**src/rtl/game_tick_gen.sv**
```systemverilog
// game_tick_gen: multi-channel phase-accumulator tick generator with per-channel pulse, square wave and enable.
module game_tick_gen #(
  parameter int NUM_CH = 4,
  parameter int ACC_W = 24,
  parameter int INC_W = 16,
  parameter int DEFAULT_INC = 20,
  localparam int CH_W = (NUM_CH > 1) ? $clog2(NUM_CH) : 1
) (
  input  logic              clk,
  input  logic              reset,
  input  logic              pause,
  input  logic              sync_clr,
  input  logic              wr_en,
  input  logic [CH_W-1:0]   wr_ch,
  input  logic [INC_W-1:0]  wr_inc,
  input  logic              wr_mode,
  input  logic              wr_enable,
  output logic [NUM_CH-1:0] tick,
  output logic [NUM_CH-1:0] sq,
  output logic [NUM_CH-1:0] busy
);
  logic [NUM_CH-1:0] wsel;
  // Out-of-range channel indices shift the select bit out, so those writes are dropped.
  assign wsel = wr_en ? (NUM_CH'(1) << wr_ch) : '0;
  for (genvar g = 0; g < NUM_CH; g++) begin : ch
    logic [ACC_W-1:0] acc;
    logic [INC_W-1:0] inc;
    logic             mode;
    logic             en;
    logic             tick_q;
    logic [ACC_W:0]   sum;
    assign sum = {1'b0, acc} + (ACC_W+1)'(inc);
    always_ff @(posedge clk) begin
      if (reset) begin
        acc <= '0;
        inc <= INC_W'(DEFAULT_INC);
        mode <= 1'b0;
        en <= 1'b1;
        tick_q <= 1'b0;
      end else if (wsel[g]) begin
        acc <= '0;
        inc <= wr_inc;
        mode <= wr_mode;
        en <= wr_enable;
        tick_q <= 1'b0;
      end else if (sync_clr) begin
        acc <= '0;
        tick_q <= 1'b0;
      end else if (pause || !en) begin
        tick_q <= 1'b0;
      end else begin
        acc <= sum[ACC_W-1:0];
        tick_q <= sum[ACC_W];
        if (sum[ACC_W] && mode) en <= 1'b0;
      end
    end
    assign tick[g] = tick_q;
    assign sq[g] = acc[ACC_W-1];
    assign busy[g] = en;
  end
endmodule
```
**config.mk**
```make
export PLATFORM = ihp-sg13g2
export DESIGN_NAME = game_tick_gen
export DESIGN_NICKNAME = d
export VERILOG_FILES = /design/src/rtl/game_tick_gen.sv
export SDC_FILE = /design/constraint.sdc
export NUM_CORES = 1
export LEC_CHECK = 0
export CORE_ASPECT_RATIO = 0.8
export CORE_MARGIN = 18
export CORE_UTILIZATION = 61
export CTS_CLUSTER_SIZE = 4
export DETAILED_ROUTE_END_ITERATION = 6
export DONT_BUFFER_PORTS = 1
export GPL_TIMING_DRIVEN = 0
export PLACE_DENSITY = 0.8
export SLEW_MARGIN = 30
export SYNTH_ARGS = -nofsm -noshare
export SYNTH_HDL_FRONTEND = slang
export SYNTH_SLANG_ARGS = --single-unit
```
**constraint.sdc**
```tcl
create_clock -name clk -period 4.8 [get_ports clk]
set_clock_uncertainty 0.1 [all_clocks]
set_input_delay 1.2 -clock clk [delete_from_list [all_inputs] [get_ports clk]]
set_output_delay 1.2 -clock clk [all_outputs]
set_load 0.02 [all_outputs]
```
# == After elaboration in Yosys (flattened, before gate mapping) ==
# Cells that the tools add are included.
# word_totals
regBits,172
inputBits,25
out_inout_bits,12
word_cells,78
# classes
add_sub_neg,4
n_eq_ne,8
shifts,1
mux,17
n_reduce_logical,28
# ops
cell,n
24-bit by 16-bit adder with 25-bit output,4
1-bit two-way mux,16
4-bit OR reduction,4
3-bit AND reduction,4
3-bit OR reduction,4
2-bit by 1-bit != test with 1-bit output (second input constant),4
2-bit != test (second input constant),4
2-bit nonzero test,4
1-bit logical AND,4
1-bit logical NOT,4
1-bit logical OR,4
4-bit two-way mux,1
1-bit by 2-bit left shift with 4-bit output (first input constant),1

# == Logic depth before layout (Yosys ltp) ==
# Gate-level depths: netlist of the first run.
# logic_depth
depth_word,6
ltp_mapped,13
ltp_nobuf,10

# == Worst setup path after synthesis of the first run ==
# OpenSTA, ideal clock, no wires.
# synth_timing
path_type,input port to flip-flop
startpoint,input pause
endpoint,register ch[3].acc[23]
setup_ps,126
t_arrival_ps,2195
required_ps,4574
setup_slack_ps,2378
cell_stages,8
path_buffers,2
cell_sequence,buf_1 nor2b_1 buf_1 and3_1 nand4_1 a21oi_1 nand4_1 a21oi_1
# synth_via
elab_chain_len,1
# synth_lines
element,line,source
from (decl),11,"input logic pause,"
1-bit logical OR,49,end else if (pause || !en) begin
to (signal assigned),52,acc <= sum[ACC_W-1:0];
to (decl),26,logic [ACC_W-1:0] acc;
# No other way between the ends.
# A chain may end at the register's enable or synchronous reset.

# == Final worst setup path of the first run ==
# layout_timing
startpoint,input reset
endpoint,register ch[1].acc[13]
# layout_via
elab_chain_len,1
# layout_lines
element,line,source
from (decl),10,"input logic reset,"
3-bit OR reduction (no source line),-,
to (signal assigned),52,
to (decl),26,
# No other way between the ends.

==> impl_metrics.env, run 1 <==
export IMPL_grt_max_degree=17
export IMPL_period_needed_ns=2.54
export IMPL_syn_area_sq_mm=0.0187
export IMPL_utilization_pct=72.0
export IMPL_grt_pass1_vias=8742
export IMPL_fmax_ghz=0.393
export IMPL_routabilityCongestion=0.498
export IMPL_tap_cells=0
export IMPL_crit_arrival_ns=2.71
export IMPL_netlist_area_leader_share_pct=45.0
export IMPL_die_y_um=193
export IMPL_totalWireLength_mm=34.8
export IMPL_num_antenna_cells=0
export IMPL_p_switching_w=0.000600
export IMPL_avgSynthCellArea_sq_um=14.5
export IMPL_postLayoutCellArea_sq_mm=0.0218
export IMPL_ios=37
export IMPL_finalSetupViolations=0
export IMPL_fillCellCount=1415
export IMPL_core_area_sq_mm=0.0303
export IMPL_cts_inserted_buffers=49
export IMPL_maxCapViolations=0
export IMPL_placed_cell_area_sq_mm=0.0202
export IMPL_p_sw_share_pct=16.6
export IMPL_power_share_clock_pct=40.9
export IMPL_drive_gt1_share_pct=4.05
export IMPL_hpwlAfterDp_mm=26.1
export IMPL_cp_start_kind="input port"
export IMPL_synthToLayoutAreaGrowth_pct=16.4
export IMPL_drtIter0Drc=524
export IMPL_failed_checks="fanout limit"
export IMPL_slew_viol_final=0
export IMPL_drtAntennaViolNets=0
export IMPL_viasPerCell=5.77
export IMPL_drc=0
export IMPL_yosysWarnings=1
export IMPL_clockRootBuffer="buf_8"
export IMPL_rsz0062_at_grt="no"
export IMPL_io_buffers=0
export IMPL_grt_pass1_wl_mm=55.5
export IMPL_clock_latency_ns=0.39
export IMPL_cts_hold_buf=0
export IMPL_ir_worst_vdd_mv=2.47
export IMPL_ys_ff_latch=172
export IMPL_min_path_type="flop to flop"
export IMPL_clockBufferDepth=3
export IMPL_gr_total_overflow=0
export IMPL_fin_tns_setup_ns=0
export IMPL_path_class="input port to flop"
export IMPL_h_tree_depth=5
export IMPL_tightest_slew_ns=0.488
export IMPL_slew_headroom_pct=80.5
export IMPL_outcome="finished with violations"
export IMPL_internal_power_w=0.00301
export IMPL_die_area_sq_mm=0.0447
export IMPL_chipWidth_um=232
export IMPL_ys_seq_area_share_pct=45.0
export IMPL_antenna_found_initial=0
export IMPL_nNetsFinal=1572
export IMPL_wl_per_cell_um=22.4
export IMPL_synth_top_cell_by_area="dfrbpq_1"
export IMPL_drt_pass1_iter_count=5
export IMPL_pwr_share_comb_pct=4.3
export IMPL_p_leak_nw=642
export IMPL_synth_cell_types=36
export IMPL_cts_resized=0
export IMPL_start_util_pct=61.8
export IMPL_drv_fanout=1
export IMPL_p_per_area_mw_per_mm2=166
export IMPL_grt_util_all_layers_pct=10.6
export IMPL_crit_path_max_fanout=8
export IMPL_rows=41
export IMPL_cts_sinks=172
export IMPL_cts_setup_buffers=0
export IMPL_num_vias=8991
export IMPL_synth_top_cells_by_area="dfrbpq_1 (45%), nand2_1 (8.7%), nor2_1 (6.8%), xnor2_1 (6.4%), a21oi_1 (5.9%)"
export IMPL_hold_viol_final=0
export IMPL_period_share_pct=53.0
export IMPL_cp_required_ns=4.96
export IMPL_path_clk_slew_ns=0.03
export IMPL_synth_flop_cell="dfrbpq_1"
export IMPL_endpoint_kind="flop"
export IMPL_cts_tree="built"
export IMPL_syn_inst=1288
export IMPL_seqPwrFrac_pct=54.9
[stage by stage]
step | worst slack (ns) | total power, W | std cells | hold slack (ns)
after detailed placement | 1.84 | 0.00215 | 1496 | 0.160
after global routing | 2.14 | 0.00371 | 1557 | 0.161
final | 2.26 | 0.00361 | 1557 | 0.162
after global placement | 1.99 | 0.00214 | 1459 | 0.152
after floorplan | 2.38 | 0.00210 | 1459 | 0.145
after CTS | 2.22 | 0.00362 | 1557 | 0.162
[cell families (layout without fill, tap and decap cells)]
| group | count (synthesis) | in the layout | synth area share [%] |
|---|---|---|---|
| other | 1 | 172 | 0.0388 |
| AND/OR/NAND/NOR | 600 | 600 | 26.2 |
| flip-flops | 172 | 172 | 45.0 |
| buffers and inverters | 129 | 227 | 5.00 |
| AO/OA/AOI/OAI | 249 | 249 | 13.0 |
| XOR/XNOR | 130 | 130 | 10.1 |
| multiplexers | 7 | 7 | 0.679 |
[path summary, 6_finish.rpt]
| kind | from | to | slack, ns | cells after the start |
|---|---|---|---|---|
| worst max-delay path | reset | ch[1].acc[13] | 2.26 | 8 |
| worst min-delay path | ch[2].mode | ch[2].en | 0.16 | 1 |
| worst max register to register | ch[0].inc[0] | ch[0].en | 2.50 | 12 |
| worst min register to register | ch[2].mode | ch[2].en | 0.16 | 1 |
[area by class of cell]
class | instances | area (sq um) | share of cell area (%)
multi-input combinational | 986 | 9350 | 42.9
sequential | 172 | 8430 | 38.7
clock buffer | 49 | 1500 | 6.90
tie | 172 | 1250 | 5.73
buffer | 100 | 778 | 3.57
timing repair buffer | 37 | 269 | 1.23
inverter | 29 | 158 | 0.724
clock inverter | 12 | 65.3 | 0.300
[flip-flops by register name (all words and copies together), names as in the netlist]
name	flops
ch.tick_q	4
ch.en	4
ch.acc	96
ch.mode	4
ch.inc	64
[power groups by stage]
stage	clock network (W)	logic, W	registers (W)
after floorplan	0	0.000112	0.00199
after global placement	0	0.000138	0.00200
after detailed placement	0	0.000150	0.00200
after CTS	0.00149	0.000151	0.00198
after global routing	0.00155	0.000174	0.00198
final	0.00148	0.000155	0.00198
[routing by layer]
metal   vias to the layer above  wire (um)  global-route usage, %
Metal5                        -         32                      0
Metal2                     3957      17800                   26.6
Metal1                     4759          -                      -
Metal3                      269      15500                   16.8
Metal4                        6       1550                  0.211
[worst max-delay path: stages]
cell and delay, ns:
buf_1 0.08, nor2_1 0.39, nand2_1 0.30, buf_1 0.17, buf_1 0.18, buf_1 0.13
buf_1 0.16, nor2_1 0.09
[cell usage after synthesis, types with 3 or more instances]
cell type and number:
a22oi_1 20, dfrbpq_1 172, inv_1 29, nand4_1 8
nand3_1 36, buf_2 3, a21o_1 14, xnor2_1 83
or4_1 5, mux2_1 7, a21oi_1 122, nor2b_1 12
or2_1 19, xor2_1 47, buf_1 93, nand2_1 225
or3_1 15, nor2_1 176, nand2b_1 16, and3_1 8
o21ai_1 76, nor4_1 10, and2_1 30, a221oi_1 16
nor3_1 32
[layout by cell type (no fill, tap or decap), types with 12 or more instances in the layout]
| master | Yosys | final |
|---|---|---|
| nand2b_1 | 16 | 16 |
| o21ai_1 | 76 | 76 |
| a21o_1 | 14 | 14 |
| and2_1 | 30 | 30 |
| buf_16 | 0 | 16 |
| or3_1 | 15 | 15 |
| a22oi_1 | 20 | 20 |
| tiehi | 1 | 172 |
| or2_1 | 19 | 19 |
| xnor2_1 | 83 | 83 |
| a21oi_1 | 122 | 122 |
| nor2_1 | 176 | 176 |
| dfrbpq_1 | 172 | 172 |
| nor2b_1 | 12 | 12 |
| buf_1 | 93 | 130 |
| buf_8 | 2 | 35 |
| nand3_1 | 36 | 36 |
| nor3_1 | 32 | 32 |
| nand2_1 | 225 | 225 |
| xor2_1 | 47 | 47 |
| a221oi_1 | 16 | 16 |
| inv_1 | 29 | 41 |
Note: power is estimated with default switching activity, not from simulation.
==> run 2, diff against run 1 <==
- clock period: 4.8 -> 2.4 ns (I/O delays scaled with it)
==> run 2 against run 1 <==
  * The flow still finishes with violations (fanout limit)
  * Core utilization grew 0.078 points
  * First-iteration DRC count grew 2.3%
  * Flip-flop and latch count is the same
  * Count of clock-buffer cells in the layout did not move
  * Sequential power grew 100%
  * Critical path depth is 6 higher
  * Global-route usage unchanged
  * Setup slack lost 2.1 ns
  * Wire length barely moved
  * Register-to-register slack got worse by 2.3 ns
==> impl_metrics.env, run 2 (synthesized netlist as in run 1, its figures left out) <==
export IMPL_outcome="finished with violations"
export IMPL_failed_checks="fanout limit"
export IMPL_period_needed_ns=2.21
export IMPL_path_class="flop to flop"
export IMPL_tightest_slew_ns=0.477
export IMPL_drtAntennaViolNets=0
export IMPL_die_y_um=193
export IMPL_drive_gt1_share_pct=4.17
export IMPL_wl_metal4_mm=1.60
export IMPL_top_layer="Metal4"
export IMPL_num_vias=8957
export IMPL_routabilityCongestion=0.498
export IMPL_ir_worst_vdd_mv=4.95
export IMPL_largest_reg_flops=96
export IMPL_slew_headroom_pct=81.0
export IMPL_num_antenna_cells=0
export IMPL_drtIter0Drc=536
export IMPL_grt_pass1_wl_mm=55.5
export IMPL_metal3WireLength_mm=15.5
export IMPL_die_area_sq_mm=0.0447
export IMPL_crit_path_max_fanout=7
export IMPL_rows=41
export IMPL_grt_util_all_layers_pct=10.6
export IMPL_cp_slowest_cell="or3_2"
export IMPL_cts_tree="built"
export IMPL_hold_viol_final=0
export IMPL_wl_per_cell_um=22.4
export IMPL_clock_latency_ns=0.38
export IMPL_chipWidth_um=232
export IMPL_nNetsFinal=1574
export IMPL_crit_arrival_ns=2.38
export IMPL_antenna_found_initial=0
export IMPL_crit_chain="a22oi_1 -> o21ai_1 -> buf_4 -> a21oi_1 -> nor4_2 -> a221oi_1 -> or3_2 -> a221oi_1 -> buf_4 -> nand4_1 -> buf_2 -> buf_1 -> xor2_1 -> nor2_2"
export IMPL_fillCellCount=1411
export IMPL_mostFrequentLayoutCells="nand2_1 (225), nor2_1 (176), dfrbpq_1 (172), tiehi (172), buf_1 (131)"
export IMPL_cp_start_kind="flop"
export IMPL_grt_max_degree=17
export IMPL_core_area_sq_mm=0.0303
export IMPL_viasPerCell=5.75
export IMPL_fin_tns_setup_ns=0
export IMPL_fin_ws_ns=0.187
export IMPL_cts_inserted_buffers=49
export IMPL_period_share_pct=92.2
export IMPL_ios=37
export IMPL_synthToLayoutAreaGrowth_pct=16.6
export IMPL_cp_required_ns=2.57
export IMPL_gr_total_overflow=0
export IMPL_slew_viol_final=0
export IMPL_maxCapViolations=0
export IMPL_registers_top_by_ff_count="ch.acc"
export IMPL_cts_sinks=172
export IMPL_wl_metal2_mm=17.8
export IMPL_drv_fanout=1
export IMPL_cp_slowest_stage_delay_ns=0.23
export IMPL_finalSetupViolations=0
export IMPL_totalWireLength_mm=34.9
export IMPL_min_path_type="flop to flop"
export IMPL_fmax_ghz=0.452
export IMPL_rsz0062_at_grt="no"
export IMPL_p_per_area_mw_per_mm2=331
export IMPL_endpoint_kind="flop"
export IMPL_hpwlAfterDp_mm=26.1
export IMPL_p_leak_nw=641
export IMPL_final_common_cell="nand2_1"
export IMPL_drc=0
export IMPL_io_buffers=0
export IMPL_h_tree_depth=5
export IMPL_path_clk_slew_ns=0.03
export IMPL_tap_cells=0
export IMPL_drt_pass1_iter_count=5
export IMPL_grt_pass1_vias=8742
export IMPL_pre_cts_slack_ns=0.0393
export IMPL_start_util_pct=61.8
export IMPL_reg_top3="ch.acc (96), ch.inc (64)"
export IMPL_clockBufferDepth=3
export IMPL_clockRootBuffer="buf_8"
run 2: cell count changes in the layout (fill, tap and decap cells not counted), sizes merged:
cell  delta
buf      +2
run 2: area by class of cell:
cell class | count | area [sq um] | area share [%]
sequential | 172 | 8430 | 38.6
inverter | 29 | 158 | 0.723
multi-input combinational | 986 | 9360 | 42.9
clock buffer | 49 | 1500 | 6.89
clock inverter | 12 | 65.3 | 0.299
tie | 172 | 1250 | 5.72
buffer | 100 | 778 | 3.57
timing repair buffer | 39 | 285 | 1.31
run 2: layer usage:
metal | vias to the layer above | track usage, %
Metal1 | 4760 | -
Metal4 | 0 | 0.211
Metal5 | - | 0
Metal2 | 3946 | 26.6
Metal3 | 251 | 16.8
run 2: report_power, final:
part	internal [W]	switching [W]	total [W]
Combinational	0.000102	0.000207	0.000309
Sequential	0.00393	0.0000342	0.00396
Clock	0.00199	0.000957	0.00295
run 2: what timing repair did:
| item | in CTS | in global routing |
|---|---|---|
| hold buffers | 0 | 0 |
| gates resized for setup | 0 | 1 |
| setup endpoints to repair | 0 | 5 |
| endpoints found under the hold margin | 0 | 0 |
| setup buffers | 0 | 2 |
run 2: worst max-delay path, delay by kind of cell (launching register included):
kind            cells  cell delay (ns)
simple gates        4             0.57
compound gates      5             0.65
flops               1             0.21
xor+xnor            1             0.10
buf+inv             4             0.48
run 2: final timing paths:
check | end | slack [ns] | depth (start not counted) | startpoint
setup / recovery | ch[0].acc[20] | 0.19 | 14 | ch[0].inc[0]
hold / removal | ch[2].en | 0.16 | 1 | ch[2].mode
setup reg to reg | ch[0].acc[20] | 0.19 | 14 | ch[0].inc[0]
hold reg to reg | ch[2].en | 0.16 | 1 | ch[2].mode
run 2: stage by stage:
step | hold WS [ns] | instances | utilization [%] | total power, W | area (sq um)
3_3_place_gp | 0.152 | 1459 | 65.9 | 0.00427 | 20000
3_5_place_dp | 0.160 | 1496 | 66.8 | 0.00430 | 20200
2_1_floorplan | 0.145 | 1459 | - | 0.00421 | 20000
5_1_grt | 0.149 | 1559 | 72.1 | 0.00742 | 21800
6_report | 0.163 | 1559 | 72.1 | 0.00722 | 21800
4_1_cts | 0.162 | 1557 | 72.0 | 0.00724 | 21800
==> run 3, diff against run 2 <==
- SETUP_SLACK_MARGIN: not set -> 0.3
==> run 3 against run 2 <==
  * The flow still finishes with violations (fanout limit)
  * First-iteration DRC count rose by 1.9%
  * Sequential power barely moved
  * Largest power group unchanged
  * Critical path type unchanged
  * Power grew 0.15%
  * Combinational power grew 1%
  * Core utilization is 0.79 points higher
==> impl_metrics.env, run 3 (synthesized netlist as in run 1, its figures left out) <==
export IMPL_power_share_clock_pct=40.9
export IMPL_utilization_pct=72.9
export IMPL_final_common_cell="nand2_1"
export IMPL_num_vias=9072
export IMPL_wl_metal4_mm=1.54
export IMPL_fmax_ghz=0.465
export IMPL_endpoint_kind="flop"
export IMPL_seqPwrFrac_pct=54.8
export IMPL_cts_tree="built"
export IMPL_reg_top3="ch.acc (96), ch.inc (64)"
export IMPL_drtIter0Drc=546
export IMPL_nNetsFinal=1595
export IMPL_totalWireLength_mm=35.4
export IMPL_min_path_type="flop to flop"
export IMPL_hpwlAfterDp_mm=26.1
export IMPL_grt_pass1_wl_mm=56.0
export IMPL_cp_start_kind="flop"
export IMPL_metal3WireLength_mm=15.6
export IMPL_routabilityCongestion=0.498
export IMPL_p_switching_w=0.00121
export IMPL_tightest_slew_ns=0.484
export IMPL_cts_sinks=172
export IMPL_core_area_sq_mm=0.0303
export IMPL_cp_slowest_stage_delay_ns=0.22
export IMPL_p_leak_nw=631
export IMPL_cpMostUsedCell="buf_4"
export IMPL_pwr_share_comb_pct=4.3
export IMPL_crit_chain="a22oi_1 -> o21ai_1 -> buf_4 -> a21oi_1 -> nor4_2 -> a221oi_1 -> or3_2 -> a221oi_1 -> buf_4 -> nand4_1 -> buf_4 -> buf_1 -> xor2_1 -> nor2_2"
export IMPL_ios=37
export IMPL_antenna_found_initial=0
export IMPL_hold_viol_final=0
export IMPL_fin_ws_ns=0.248
export IMPL_period_needed_ns=2.15
export IMPL_finalSetupViolations=0
export IMPL_cts_hold_buf=0
export IMPL_slew_viol_final=0
export IMPL_clockRootBuffer="buf_8"
export IMPL_die_area_sq_mm=0.0447
export IMPL_drive_gt1_share_pct=5.51
export IMPL_viasPerCell=5.74
export IMPL_clockBufferDepth=3
export IMPL_tap_cells=0
export IMPL_wl_per_cell_um=22.4
export IMPL_fin_tns_setup_ns=0
export IMPL_grt_util_all_layers_pct=10.6
export IMPL_drtAntennaViolNets=0
export IMPL_largest_reg_flops=96
export IMPL_rsz0062_at_grt="yes"
export IMPL_p_sw_share_pct=16.7
export IMPL_cts_inserted_buffers=49
export IMPL_wl_metal2_mm=18.3
export IMPL_drv_fanout=1
export IMPL_p_per_area_mw_per_mm2=328
export IMPL_path_clk_slew_ns=0.03
export IMPL_h_tree_depth=5
export IMPL_clock_latency_ns=0.38
export IMPL_gr_total_overflow=0
export IMPL_slew_headroom_pct=80.7
export IMPL_mostFrequentLayoutCells="nand2_1 (225), nor2_1 (176), tiehi (172), dfrbpq_1 (166), buf_1 (144)"
export IMPL_hold_ws_ns=0.163
export IMPL_path_class="flop to flop"
export IMPL_die_y_um=193
export IMPL_crit_path_max_fanout=5
export IMPL_pre_cts_slack_ns=0.0393
export IMPL_start_util_pct=61.8
export IMPL_crit_arrival_ns=2.32
export IMPL_drc=0
export IMPL_ir_worst_vdd_mv=4.99
export IMPL_period_share_pct=89.7
export IMPL_rows=41
export IMPL_internal_power_w=0.00603
export IMPL_cp_slowest_cell="or3_2"
export IMPL_outcome="finished with violations"
export IMPL_io_buffers=0
export IMPL_cp_required_ns=2.57
export IMPL_synthToLayoutAreaGrowth_pct=17.8
export IMPL_registers_top_by_ff_count="ch.acc"
export IMPL_failed_checks="fanout limit"
export IMPL_grt_pass1_vias=8827
export IMPL_maxCapViolations=0
export IMPL_num_antenna_cells=0
export IMPL_drt_pass1_iter_count=4
export IMPL_grt_max_degree=17
export IMPL_chipWidth_um=232
run 3: final timing paths:
kind                                    from       endpoint  slack, ns  cells after the start
worst max-delay path            ch[0].acc[1]  ch[0].acc[20]       0.25                     14
worst min-delay path              ch[2].mode       ch[2].en       0.16                      1
worst max register to register  ch[0].acc[1]  ch[0].acc[20]       0.25                     14
worst min register to register    ch[2].mode       ch[2].en       0.16                      1
run 3: metrics by stage:
step	power, W	std cells	instance area, sq um
final	0.00723	1580	22100
after detailed placement	0.00430	1496	20200
after global placement	0.00427	1459	20000
after global routing	0.00743	1580	22100
after floorplan	0.00421	1459	20000
after CTS	0.00724	1568	21900
run 3: metal layers:
metal	global-route usage, %	share of wire (%)
Metal3	16.9	44
Metal5	0	0
Metal2	26.7	52
Metal4	0.211	4.3
run 3: final cells by class:
| cell class | count | area [sq um] |
|---|---|---|
| Buffer | 100 | 791 |
| Fill cell | 1391 | 8220 |
| Sequential cell | 172 | 8440 |
| Clock inverter | 12 | 65.3 |
| Inverter | 29 | 158 |
| Tie cell | 172 | 1250 |
| Timing Repair Buffer | 60 | 445 |
| Clock buffer | 49 | 1500 |
| Multi-Input combinational cell | 986 | 9410 |
run 3: critical path, delay by kind of cell (launching register included):
kind	cells	cell delay (ns)
flops	1	0.20
xor+xnor	1	0.10
buf+inv	4	0.46
compound gates	5	0.59
simple gates	4	0.59
run 3: timing repair:
| action | 4_1_cts | 5_1_grt |
|---|---|---|
| setup endpoints to repair | 6 | 27 |
| pin swaps | 9 | 21 |
| gates resized for setup | 2 | 20 |
| setup buffers | 11 | 12 |
run 3: power by group through the flow:
stage          clock (W)  sequential [W]  combinational (W)
2_1_floorplan          0         0.00398           0.000225
3_3_place_gp           0         0.00399           0.000276
3_5_place_dp           0         0.00400           0.000299
4_1_cts          0.00297         0.00396           0.000304
5_1_grt          0.00311         0.00397           0.000352
6_report         0.00296         0.00396           0.000313
